[config.mk]
export PLATFORM = ihp-sg13g2
export DESIGN_NAME = imm_encoder_flat
export DESIGN_NICKNAME = d
export VERILOG_FILES = /design/src/rtl/imm_encoder_if.sv /design/src/rtl/imm_encoder.sv /design/src/flat_wrapper.sv
export SDC_FILE = /design/constraint.sdc
export NUM_CORES = 1
export LEC_CHECK = 0
export BUFFER_PORTS_ARGS = -buffer_cell sg13g2_buf_2
export CELL_PAD_IN_SITES_DETAIL_PLACEMENT = 1
export CELL_PAD_IN_SITES_GLOBAL_PLACEMENT = 2
export CORE_MARGIN = 35
export CORE_UTILIZATION = 35
export CTS_CLUSTER_DIAMETER = 30
export DETAILED_ROUTE_END_ITERATION = 16
export PLACE_DENSITY_LB_ADDON = 0.08
export SYNTH_ARGS = -nofsm -noshare
export SYNTH_HDL_FRONTEND = slang
export SYNTH_SLANG_ARGS = --single-unit
[constraint.sdc]
create_clock -name clk -period 2 [get_ports clk]
set_clock_uncertainty 0.05 [all_clocks]
set_input_delay 0.4 -clock clk [delete_from_list [all_inputs] [get_ports clk]]
set_output_delay 0.4 -clock clk [all_outputs]
set_load 0.03 [all_outputs]
[src/rtl/imm_encoder_if.sv]
// Request/result bundle for the immediate encoder: the master issues Start/Value/ImmSrc,
// the slave returns Busy/Done and the encoded Field with its Valid flag.
interface imm_encoder_if;
    logic        Start;
    logic [31:0] Value;
    logic [1:0]  ImmSrc;
    logic        Busy;
    logic        Done;
    logic        Valid;
    logic [23:0] Field;

    modport master (
        output Start, Value, ImmSrc,
        input  Busy, Done, Valid, Field
    );

    modport slave (
        input  Start, Value, ImmSrc,
        output Busy, Done, Valid, Field
    );
endinterface

[src/rtl/imm_encoder.sv]
// Packs a 32-bit constant into the Instr[23:0] immediate field for the selected ImmSrc.
// Data-processing constants are found by a sequential rotation search, one rotation per clock.
module imm_encoder #(
    parameter int ROT_STEPS = 16
) (
    input  logic          clk,
    input  logic          reset,
    imm_encoder_if.slave  bus
);

    typedef enum logic [1:0] {IDLE, SEARCH, DONE} stateType;
    typedef enum logic [1:0] {IMM_NONE, IMM_DP, IMM_MEM, IMM_BRANCH} immSrcType;

    localparam logic [3:0] LAST_ROT = 4'(ROT_STEPS - 1);

    stateType    state;
    logic [3:0]  rot;
    logic [31:0] valueReg;
    logic        busyReg;
    logic        doneReg;
    logic        validReg;
    logic [23:0] fieldReg;

    logic [63:0] rotWide;
    logic [31:0] cand;
    logic        nonDpValid;
    logic [23:0] nonDpField;
    immSrcType   reqSrc;

    // Rotating the doubled word left keeps the shift in range for every rot, including 0.
    assign rotWide = {valueReg, valueReg} << {rot, 1'b0};
    assign cand    = rotWide[63:32];
    assign reqSrc  = immSrcType'(bus.ImmSrc);

    // NOTE: every output of a combinational block gets a default first, so no path leaves
    // a variable unassigned and no latch is inferred.
    always_comb begin
        nonDpValid = 1'b0;
        nonDpField = '0;
        case (reqSrc)
            IMM_MEM: begin
                nonDpValid = (bus.Value[31:12] == 20'd0);
                nonDpField = nonDpValid ? {12'd0, bus.Value[11:0]} : 24'd0;
            end
            IMM_BRANCH: begin
                // Word-aligned offset whose sign reaches down to bit 25.
                nonDpValid = (bus.Value[1:0] == 2'b00) &&
                             ((&bus.Value[31:25]) || !(|bus.Value[31:25]));
                nonDpField = nonDpValid ? bus.Value[25:2] : 24'd0;
            end
            default: begin
                nonDpValid = 1'b0;
                nonDpField = '0;
            end
        endcase
    end

    // NOTE: sequential state uses non-blocking assignments so every flop samples the
    // pre-edge values regardless of statement order.
    always_ff @(posedge clk or posedge reset) begin
        if (reset) begin
            state    <= IDLE;
            rot      <= '0;
            valueReg <= '0;
            busyReg  <= 1'b0;
            doneReg  <= 1'b0;
            validReg <= 1'b0;
            fieldReg <= '0;
        end else begin
            case (state)
                IDLE: begin
                    if (bus.Start) begin
                        valueReg <= bus.Value;
                        rot      <= '0;
                        busyReg  <= 1'b1;
                        if (reqSrc == IMM_DP) begin
                            state <= SEARCH;
                        end else begin
                            state    <= DONE;
                            doneReg  <= 1'b1;
                            validReg <= nonDpValid;
                            fieldReg <= nonDpField;
                        end
                    end
                end
                SEARCH: begin
                    if (cand[31:8] == 24'd0) begin
                        state    <= DONE;
                        doneReg  <= 1'b1;
                        validReg <= 1'b1;
                        fieldReg <= {12'd0, rot, cand[7:0]};
                    end else if (rot == LAST_ROT) begin
                        state    <= DONE;
                        doneReg  <= 1'b1;
                        validReg <= 1'b0;
                        fieldReg <= '0;
                    end else begin
                        rot <= rot + 4'd1;
                    end
                end
                DONE: begin
                    state   <= IDLE;
                    busyReg <= 1'b0;
                    doneReg <= 1'b0;
                end
                default: begin
                    state   <= IDLE;
                    busyReg <= 1'b0;
                    doneReg <= 1'b0;
                end
            endcase
        end
    end

    assign bus.Busy  = busyReg;
    assign bus.Done  = doneReg;
    assign bus.Valid = validReg;
    assign bus.Field = fieldReg;

endmodule

[src/flat_wrapper.sv]
// flat-port wrapper written by rule: the top's interface ports become plain ports
module imm_encoder_flat 
#(
    parameter int ROT_STEPS = 16
)
  (clk, reset, bus_Start, bus_Value, bus_ImmSrc, bus_Busy, bus_Done, bus_Valid, bus_Field);
  imm_encoder_if bus_i ();
  input  logic clk;
  input  logic reset;
  input wire logic [$bits(bus_i.Start)-1:0] bus_Start;
  input wire logic [$bits(bus_i.Value)-1:0] bus_Value;
  input wire logic [$bits(bus_i.ImmSrc)-1:0] bus_ImmSrc;
  output wire logic [$bits(bus_i.Busy)-1:0] bus_Busy;
  output wire logic [$bits(bus_i.Done)-1:0] bus_Done;
  output wire logic [$bits(bus_i.Valid)-1:0] bus_Valid;
  output wire logic [$bits(bus_i.Field)-1:0] bus_Field;
  assign bus_i.Start = bus_Start;
  assign bus_i.Value = bus_Value;
  assign bus_i.ImmSrc = bus_ImmSrc;
  assign bus_Busy = bus_i.Busy;
  assign bus_Done = bus_i.Done;
  assign bus_Valid = bus_i.Valid;
  assign bus_Field = bus_i.Field;
  imm_encoder #(.ROT_STEPS(ROT_STEPS)) u_core (.clk(clk), .reset(reset), .bus(bus_i));
endmodule
Word-level counts from Yosys, hierarchy flattened
Cells that the tools add are included.
{"block": "word_totals", "out_inout_bits": 27, "mem_bits_rw": 0, "rom_bits": 0, "inputBits": 37, "wordCells": 66, "latchBits": 0, "memories": 0, "ff_bits": 65}
{"block": "classes", "eq_ne": 10, "muxes": 30, "add_sub_neg": 1, "reduce_logical": 16, "div_mod_pow": 0, "n_shift": 1, "n_bitwise": 1, "mul": 0, "n_lt_le_gt_ge": 0}
{"op": "two-way mux 24 bit", "n": 5}
{"op": "case mux 24 bit (2 select lines)", "n": 2}
{"op": "<< shifter 64 x 5 -> 64 bit", "n": 1}
{"op": "zero test 24 bit", "n": 1}
{"op": "zero test 20 bit", "n": 1}
{"op": "two-way mux 12 bit", "n": 1}
{"op": "two-way mux 4 bit", "n": 3}
{"op": "two-way mux 1 bit", "n": 9}
{"op": "two-way mux 2 bit", "n": 4}
{"op": "inequality test 2 bit, second input constant", "n": 4}
{"op": "case mux 1 bit (2 select lines)", "n": 4}
{"op": "case mux 4 bit (2 select lines)", "n": 1}
{"op": "AND reduction 4 bit", "n": 2}
{"op": "AND reduction 7 bit", "n": 1}
{"op": "OR reduction 7 bit", "n": 1}
{"op": "AND reduction 2 bit", "n": 3}
{"op": "adder 4 x 1 -> 4 bit, second input constant", "n": 1}
{"op": "== test 2 x 1 -> 1 bit, second input constant", "n": 2}
{"op": "== test 2 bit, second input constant", "n": 2}
{"op": "== test 4 bit, second input constant", "n": 1}
{"op": "zero test 2 bit", "n": 2}
{"op": "case mux 2 bit (2 select lines)", "n": 1}
{"op": "inequality test 3 x 1 -> 1 bit, second input constant", "n": 1}
{"op": "AND reduction 3 bit", "n": 1}
{"op": "5 further kinds", "n": 5}

Depth between registers and ports, before layout
Gate-level depths: netlist of the first run.
{"block": "depth", "depth_word": 9, "depth_mapped": 14, "mapped_depth_nobuf": 8}

Worst setup path before layout of the first run
OpenSTA, ideal clock, no wires.
{"block": "synth_timing", "kind": "reg2reg", "from": "reg u_core.rot[1]", "to": "reg u_core.fieldReg[0] (netlist: u_core.bus.Field[0])", "t_required_ns": 1.828, "slack_ns": 0.299, "t_arrival_ns": 1.528, "stages_incl_launch_ff": 14, "n_path_buf": 5, "setup_ns": 0.122, "synth_period_minus_slack_ns": 1.701, "cell_sequence": "dfrbpq_1 -> buf_16 -> buf_16 -> nand2b_1 -> nand3_1 -> a221oi_1 -> a22oi_1 -> nor4_2 -> o21ai_1 -> buf_4 -> a21oi_2 -> buf_8 -> buf_16 -> mux2_1"}
{"block": "synth_via", "elab_chain_cells": 4, "elab_cells_between_ends": 7}
{"element": "from (decl)", "line": "imm_encoder.sv:17", "source": "logic [3:0] rot;"}
{"element": "from (signal assigned)", "line": "imm_encoder.sv:98", "source": "rot <= rot + 4'd1;"}
{"element": "<< shifter 64 x 5 -> 64 bit", "line": "imm_encoder.sv:31", "source": "assign rotWide = {valueReg, valueReg} << {rot, 1'b0};"}
{"element": "zero test 24 bit", "line": "imm_encoder.sv:87", "source": "if (cand[31:8] == 24'd0) begin"}
{"element": "inequality test 3 x 1 -> 1 bit (no source line) / two-way mux 24 bit (equally long branches)"}
{"element": "AND reduction 4 bit (no source line) / case mux 24 bit (2 select lines) (equally long branches)"}
{"element": "to (signal assigned)", "line": "imm_encoder.sv:82", "source": "fieldReg <= nonDpField;"}
{"element": "to (signal assigned)", "line": "imm_encoder.sv:91", "source": "fieldReg <= {12'd0, rot, cand[7:0]};"}
{"element": "to (decl)", "line": "imm_encoder.sv:22", "source": "logic [23:0] fieldReg;"}
Parallel ways exist; a longest one is shown, timed or not.
A chain may end at the register's enable or synchronous reset.

Worst setup path in the final report of the first run
{"block": "layout_timing", "from": "reg u_core.rot[1]", "to": "reg u_core.fieldReg[10] (netlist: u_core.bus.Field[10])"}
Same word-level chain as after synthesis.

==> results.ini, run 1 <==
[layout]
final_cells=680
seqCellArea_sq_um=3190
final_common_cell=buf_2
multi_input_area_sq_um=4980
fin_nets=704
drive_gt1_share_pct=20.3
design_area_sq_um=10800
final_cell_mix=buf_2, buf_1, mux2_1, dfrbpq_1, nor2_1
antenna_cells=0
area_delta_synth_final_pct=20.0
nFillCells=1712

[placement]
place.gp.congestion=0.525
dpl.cell_count=646
io_buffers=63
dpl.hpwl_mm=21.5
placed_area_sq_um=9880

[timing]
finalHoldViolCount=0
maxSlewViolCount=0
finalCriticalPeriod_ns=1.91
rsz0062_at_grt=false
slew-limit-headroom_pct=88.2
worst_pin_slew_ns=0.296
fmax_ghz=0.525
drv_fanout=1
setup_violations=0
finalCritPeriodShare_pct=95.3

[worst_setup_path]
crit_path_top_delay_cell=and4_2
cp.arrival_ns=2.03
r2r_start=u_core.rot[1]
crit_chain=buf_8 > buf_8 > buf_2 > mux2_1 > nor2_2 > o21ai_1 > o21ai_1 > and4_2 > o21ai_1 > a21oi_2 > buf_8 > buf_1 > mux2_1
worstPathRequired_ns=2.12
critical_path_class=reg -> reg
cp-startpoint=u_core.rot[1]
crit_fanout=8
start_kind=register
end_kind=register
cpPeakStageDelay_ns=0.22

[synth]
synth_comb_area_leader=multiplexers
synth_area_sq_um=9030
yosys.cell_types.count=33
syn-mean-instance-area_sq_um=16.9
ys_top_cells_by_area=dfrbpq_1, mux2_1, mux4_1
synthMuxAreaShare_pct=24.8
synth_compound_area_share_pct=11.7
ys.flop_type=dfrbpq_1
ys_warn_count=1
ys_ff_latch=65
yosysTopAreaCellShare_pct=35.3
synth_area_leader_cell=dfrbpq_1
ys_seq_area_share_pct=35.3
synthCells=534
synthXorXnorAreaFrac_pct=0.161
syn-num-nets=571
synth-simple-area-share_pct=17.7

[clock_network]
cts_root_buf=buf_8
clkTransAtPathRegs_ns=0.03
cts_buffer_depth=2
clock_sinks=65
cts_made_buffers=17
cts_tree=built
htree_levels=4
insertion_delay_ns=0.29

[grt]
antenna_found_initial=0
grt.overflow.total=0
grt_use_total_pct=6.49
grt_pass1_vias=4881
grt_start_max_net_pins=17
grt_first_pass_wirelength_mm=39.0

[worst_hold_path]
hold_path.startpoint=u_core.bus.Done
hold_class=reg -> reg

[die]
fp.dieW_microns=231
ios=64
row_count=41
start_util_pct=36.3
core_area_sq_um=24800
die_height_microns=231
nWellTaps=0
design.die.area_sq_um=53200

[routing]
wirelength_mm=26.6
dr.pass1.iters=6
final_antenna_net_count=0
wire_per_inst_microns=39.1
via_count=4599
drc=0
drtIter0Drc=280
drt-vias-per-instance=6.76

[pwr]
peakVddDrop_mv=20.6
power.leakage_uw=0.888
p_per_area_nw_per_um2=677

[run]
drv_cap=0

[run_status]
failed_checks=fanout limit
outcome=finished with violations

==> layer usage <==
| layer | global-route usage, % | vias to the layer above | routed length (microns) |
|---|---|---|---|
| Metal5 | 0.0383 | - | 92 |
| Metal4 | 0.0158 | 5 | 919 |
| Metal3 | 10.9 | 111 | 12300 |
| Metal2 | 15.4 | 2208 | 13300 |
| Metal1 | - | 2275 | - |
==> path summary, 6_finish.rpt <==
kind	endpoint	slack, ns	cells past startpoint
worst min register to register	u_core.bus.Done	0.25	2
min in group asynchronous	u_core.valueReg[23]	0.40	2
worst max register to register	u_core.bus.Field[10]	0.09	13
worst min-delay path	u_core.bus.Done	0.25	2
worst max-delay path	u_core.bus.Field[10]	0.09	13
max in group asynchronous	u_core.bus.Field[10]	1.09	4
==> kinds of logic after synthesis <==
kind of cell | Yosys count
flops | 65
compound gates | 102
xor+xnor | 1
simple gates | 178
mux | 99
buf+inv | 89
==> critical path: cells and delay by family, from the launching register on <==
family                 cells  cell delay [ns]
AO/OA/AOI/OAI              4             0.42
buffers and inverters      5             0.47
flip-flops                 1             0.20
multiplexers               2             0.35
AND/OR/NAND/NOR            2             0.28
==> where the power goes <==
| part | internal, uW | switching, uW |
|---|---|---|
| combinational | 1460 | 1330 |
| sequential | 2280 | 545 |
| clock | 1220 | 510 |
| total | 4950 | 2380 |
==> flip-flops by register name, summed over array words and instances (netlist names) <==
signal            cells
u_core.bus.Valid      1
u_core.bus.Done       1
u_core.bus.Busy       1
u_core.valueReg      32
u_core.rot            4
u_core.state          2
u_core.bus.Field     24
==> cell type report <==
type	count	share of cell area, %
timing repair buffer	182	15.9
sequential	65	29.4
clock buffer	17	6.92
clock inverter	15	0.754
multi-input combinational	380	46.0
inverter	21	1.09
==> timing repair <==
item	CTS	global route
gates resized for setup	1	20
gates cloned	0	0
setup endpoints to repair	13	30
setup buffers	0	2
hold buffers	0	0
pin swaps	0	7
==> Yosys cell counts, drive strengths merged (2+ instances only) <==
| cell | count |
|---|---|
| nor3 | 30 |
| mux4 | 22 |
| o21ai | 29 |
| and2 | 20 |
| mux2 | 77 |
| nand2 | 16 |
| buf | 68 |
| or3 | 2 |
| nand3 | 6 |
| dfrbpq | 65 |
| nor2b | 11 |
| or2 | 4 |
| a21oi | 32 |
| a22oi | 22 |
| nor2 | 47 |
| nor4 | 18 |
| nand4 | 4 |
| a21o | 12 |
| and4 | 3 |
| nand3b | 3 |
| inv | 21 |
| a221oi | 7 |
| nand2b | 13 |
==> through the flow <==
stage          utilization [%]  setup slack (ns)  power, uW  setup TNS, ns  hold WS [ns]
2_1_floorplan                -             0.205       4670              0         0.280
5_1_grt                   43.6          0.000614       7730              0         0.243
6_report                  43.6            0.0946       7340              0         0.246
4_1_cts                   43.1           0.00981       7310              0         0.232
3_5_place_dp              39.8           -0.0227       5560         -0.129         0.246
3_3_place_gp              39.8          -0.00931       5550         -0.108         0.234
(Power assumes the default switching activity.)
==> run 2, diff against run 1 <==
--- a/config.mk
+++ b/config.mk
@@ -5,6 +5,7 @@
 export SDC_FILE = /design/constraint.sdc
 export NUM_CORES = 1
 export LEC_CHECK = 0
+export ABC_AREA = 1
 export BUFFER_PORTS_ARGS = -buffer_cell sg13g2_buf_2
 export CELL_PAD_IN_SITES_DETAIL_PLACEMENT = 1
 export CELL_PAD_IN_SITES_GLOBAL_PLACEMENT = 2
==> run 2 against run 1 <==
The flow still finishes with violations (fanout limit); cell count rose by 28%; fmax fell by 4.0%; sequential share of layout area barely moved; global-route usage fell by 0.11 points.
==> results.ini, run 2 <==
[worst_setup_path]
crit_path_top_delay_cell=dfrbpq_1
r2r_setup_slack_ns=0.02  ; -0.08 ns
r2r-end=u_core.bus.Valid
worstPathRequired_ns=2.13  ; about the same
cp_num_buf_inv=6  ; +1
critical_path_class=reg -> reg
crit_chain=buf_8 > inv_16 > buf_8 > nand2_1 > nand3_1 > o21ai_1 > buf_1 > nand2_2 > nand2_2 > nand2_2 > nor2_2 > nand2_2 > nand2_2 > nand3_1 > buf_4 > nand2_2 > nand2_2 > nor2b_2 > buf_2 > nand2_2 > nand2_2
end_kind=register
r2r_start=u_core.rot[0]
cp.arrival_ns=2.11  ; +0.08 ns
cpPeakStageDelay_ns=0.19  ; -0.03 ns
crit_family=simple AND/OR/NAND/NOR gates
crit_fanout=8  ; unchanged
path_common_cell=nand2_2
start_kind=register
rr_worst_depth=21  ; +8

[clock_network]
cts_root_buf=buf_8
insertion_delay_ns=0.30  ; about the same
holdBufCountCts=0  ; unchanged
clkTransAtPathRegs_ns=0.03  ; about the same
clock_sinks=65  ; unchanged
htree_levels=4  ; unchanged
cts_tree=built
cts_buffer_depth=2  ; unchanged
cts_made_buffers=17  ; unchanged

[synth]
ys_ff_latch=65  ; unchanged
synthMostInstantiatedCell=nand2_1
syn-mean-instance-area_sq_um=12.3  ; -27%
syn-num-nets=732  ; +28%
synthCells=695  ; +30%
synth_comb_area_leader=simple AND/OR/NAND/NOR gates
synth_area_sq_um=8530  ; -5.5%
synthMuxAreaShare_pct=0.851  ; -24 points
ys_top_cells_by_area=dfrbpq_1, nand2_1, nand3_1
ys.flop_type=dfrbpq_1
yosysTopAreaCellShare_pct=37.3  ; +2.1 points
synthXorXnorAreaFrac_pct=0  ; -0.16 points
synth_compound_area_share_pct=7.02  ; -4.6 points
ys_top_cells_by_count=nand2_1, dfrbpq_1, nand3_1
yosys.cell_types.count=25  ; -24%
ys_seq_area_share_pct=37.3  ; +2.1 points
synth-simple-area-share_pct=44.7  ; +27 points
ys_warn_count=1  ; unchanged
synth_area_leader_cell=dfrbpq_1

[placement]
io_buffers=63  ; unchanged
place.gp.congestion=0.508  ; -3.2%
dpl.cell_count=829  ; +28%
placed_area_sq_um=9610  ; -2.7%
dpl.hpwl_mm=20.7  ; -3.5%

[layout]
design_area_sq_um=10800  ; about the same
largest_register_ffs=32  ; unchanged
final_cell_mix=nand2_1, buf_1, buf_2, nand2_2, nand3_1
final_common_cell=nand2_1
nFillCells=1780  ; +4.0%
top_register=u_core.valueReg
antenna_cells=0  ; unchanged
drive_gt1_share_pct=23.1  ; +2.8 points
fin_nets=894  ; +27%
area_delta_synth_final_pct=27.0
final_cells=870  ; +28%
post-route-util_pct=45.9  ; +2.3 points

[pwr]
total_power_uw=7210  ; -1.7%
p_int_uw=4690  ; -5.4%
p_per_area_nw_per_um2=666  ; -1.8%
p_sw_uw=2520  ; +5.9%
sequentialPowerShare_pct=34.3  ; -4.2 points
power.leakage_uw=0.775  ; -13%
peakVddDrop_mv=22.8  ; +11%
swShare_pct=35.0  ; +2.5 points
p_clk_share_pct=23.9  ; +0.3 points
combPwrFrac_pct=41.8  ; +3.8 points

[grt]
grt_use_total_pct=6.39  ; -0.11 points
grt.overflow.total=0  ; unchanged
antenna_found_initial=0  ; unchanged
grt_start_max_net_pins=17  ; unchanged
grt_first_pass_wirelength_mm=37.1  ; -5.0%
grt_pass1_vias=5348  ; +9.6%

[die]
start_util_pct=36.2  ; -0.18 points
design.die.area_sq_um=51100  ; -3.9%
row_count=40  ; -2.4%
die_height_microns=226  ; -2.0%
core_area_sq_um=23600  ; -5.1%
ios=64  ; unchanged
fp.dieW_microns=226  ; -2.0%
nWellTaps=0  ; unchanged

[worst_hold_path]
hold_path.startpoint=u_core.bus.Field[17]
min_to=u_core.bus.Field[17]
hold_class=reg -> reg
min_path_cells=2  ; unchanged

[timing]
finalSetupTns_ns=0  ; unchanged
slew-limit-headroom_pct=86.5  ; -1.6 points
fmax_ghz=0.504  ; -4.0%
worst_pin_slew_ns=0.337  ; +0.0413 ns
drv_fanout=1  ; unchanged
finalCritPeriodShare_pct=99.2  ; +3.9 points
maxSlewViolCount=0  ; unchanged
finalHoldViolCount=0  ; unchanged
rsz0062_at_grt=true
finalCriticalPeriod_ns=1.98  ; +0.0786 ns
setup_violations=0  ; unchanged

[routing]
dr.pass1.iters=4  ; -2
via_count=5038  ; +9.5%
wire_per_inst_microns=28.5  ; -27%
drc=0  ; unchanged
wirelength_mm=24.8  ; -6.8%
drt-vias-per-instance=5.79  ; -14%
drtIter0Drc=234  ; -16%
final_antenna_net_count=0  ; unchanged

[run_status]
outcome=finished with violations
failed_checks=fanout limit

[run]
drv_cap=0  ; unchanged

## run 2: cell count changes in the layout (fill, tap and decap cells not counted), moves of 21 or more
cell / before / now
mux2_1: 77 / 4
a21oi_1: 30 / 5
nand2_1: 16 / 266
a22oi_1: 22 / 0
nand4_1: 4 / 29
nor3_1: 29 / 1
o21ai_1: 29 / 60
mux4_1: 22 / 0
nand2_2: 0 / 67
nand3_1: 6 / 65
inv_1: 34 / 55
## run 2: worst reg2reg max path: stages (launching register included)
cell and delay (ns):
dfrbpq_1 0.19, buf_8 0.10, inv_16 0.04, buf_8 0.08, nand2_1 0.06, nand3_1 0.12, o21ai_1 0.11, buf_1 0.12
nand2_2 0.05, nand2_2 0.05, nand2_2 0.05, nor2_2 0.05, nand2_2 0.05, nand2_2 0.04, nand3_1 0.11, buf_4 0.11
nand2_2 0.07, nand2_2 0.07, nor2b_2 0.13, buf_2 0.13, nand2_2 0.06, nand2_2 0.04
## run 2: power groups by stage
stage	registers (uW)	logic [uW]	clock network [uW]
6_report	2470	3010	1730
2_1_floorplan	2410	1840	0
3_5_place_dp	2490	2690	0
4_1_cts	2480	2780	1750
5_1_grt	2510	3330	1820
3_3_place_gp	2480	2640	0
## run 2: through the flow
| stage | hold slack, ns | worst slack, ns |
|---|---|---|
| 2_1_floorplan | 0.228 | 0.205 |
| 3_3_place_gp | 0.228 | -0.0330 |
| 3_5_place_dp | 0.231 | -0.0925 |
| 4_1_cts | 0.218 | 0.000117 |
| 5_1_grt | 0.228 | -0.124 |
| 6_report | 0.238 | 0.0159 |
## run 2: how the worst max path moves through the flow
stage / start / end / slack [ns] / cells after the start
global placement: u_core.rot[0] / u_core.rot[0] / -0.03 / 18
finish: u_core.rot[0] / u_core.bus.Valid / 0.02 / 21
detailed placement: u_core.rot[0] / u_core.rot[1] / -0.09 / 18
CTS: u_core.rot[0] / u_core.bus.Field[3] / 0.0001 / 18
global route: u_core.rot[0] / u_core.bus.Field[10] / -0.12 / 21
floorplan: reset / u_core.bus.Busy / 0.20 / 1
## run 2: timing repair
action / 4_1_cts / 5_1_grt
resized for setup: 9 / 59
setup endpoints to repair: 18 / 32
pin swaps: 14 / 42
setup buffers: 4 / 6
## run 2: routing by layer
layer	track usage, %	routed length, microns
Metal5	0	0
Metal4	0	557
Metal3	10.6	11200
Metal2	15.4	13100
## run 2: kinds of logic (layout without fill, tap and decap cells)
family                 count (synthesis)  in the layout
AND/OR/NAND/NOR                      474            474
AO/OA/AOI/OAI                         66             66
flip-flops                            65             65
multiplexers                           4              4
buffers and inverters                 86            261
## run 2: area by class of cell
class | count | area (sq um) | area share (%)
flip-flops and latches | 65 | 3190 | 29.4
clock inverters | 15 | 81.6 | 0.754
inverters | 42 | 270 | 2.50
clock buffers | 17 | 749 | 6.92
multi-input cells | 544 | 4660 | 43.0
repair buffers | 187 | 1890 | 17.4
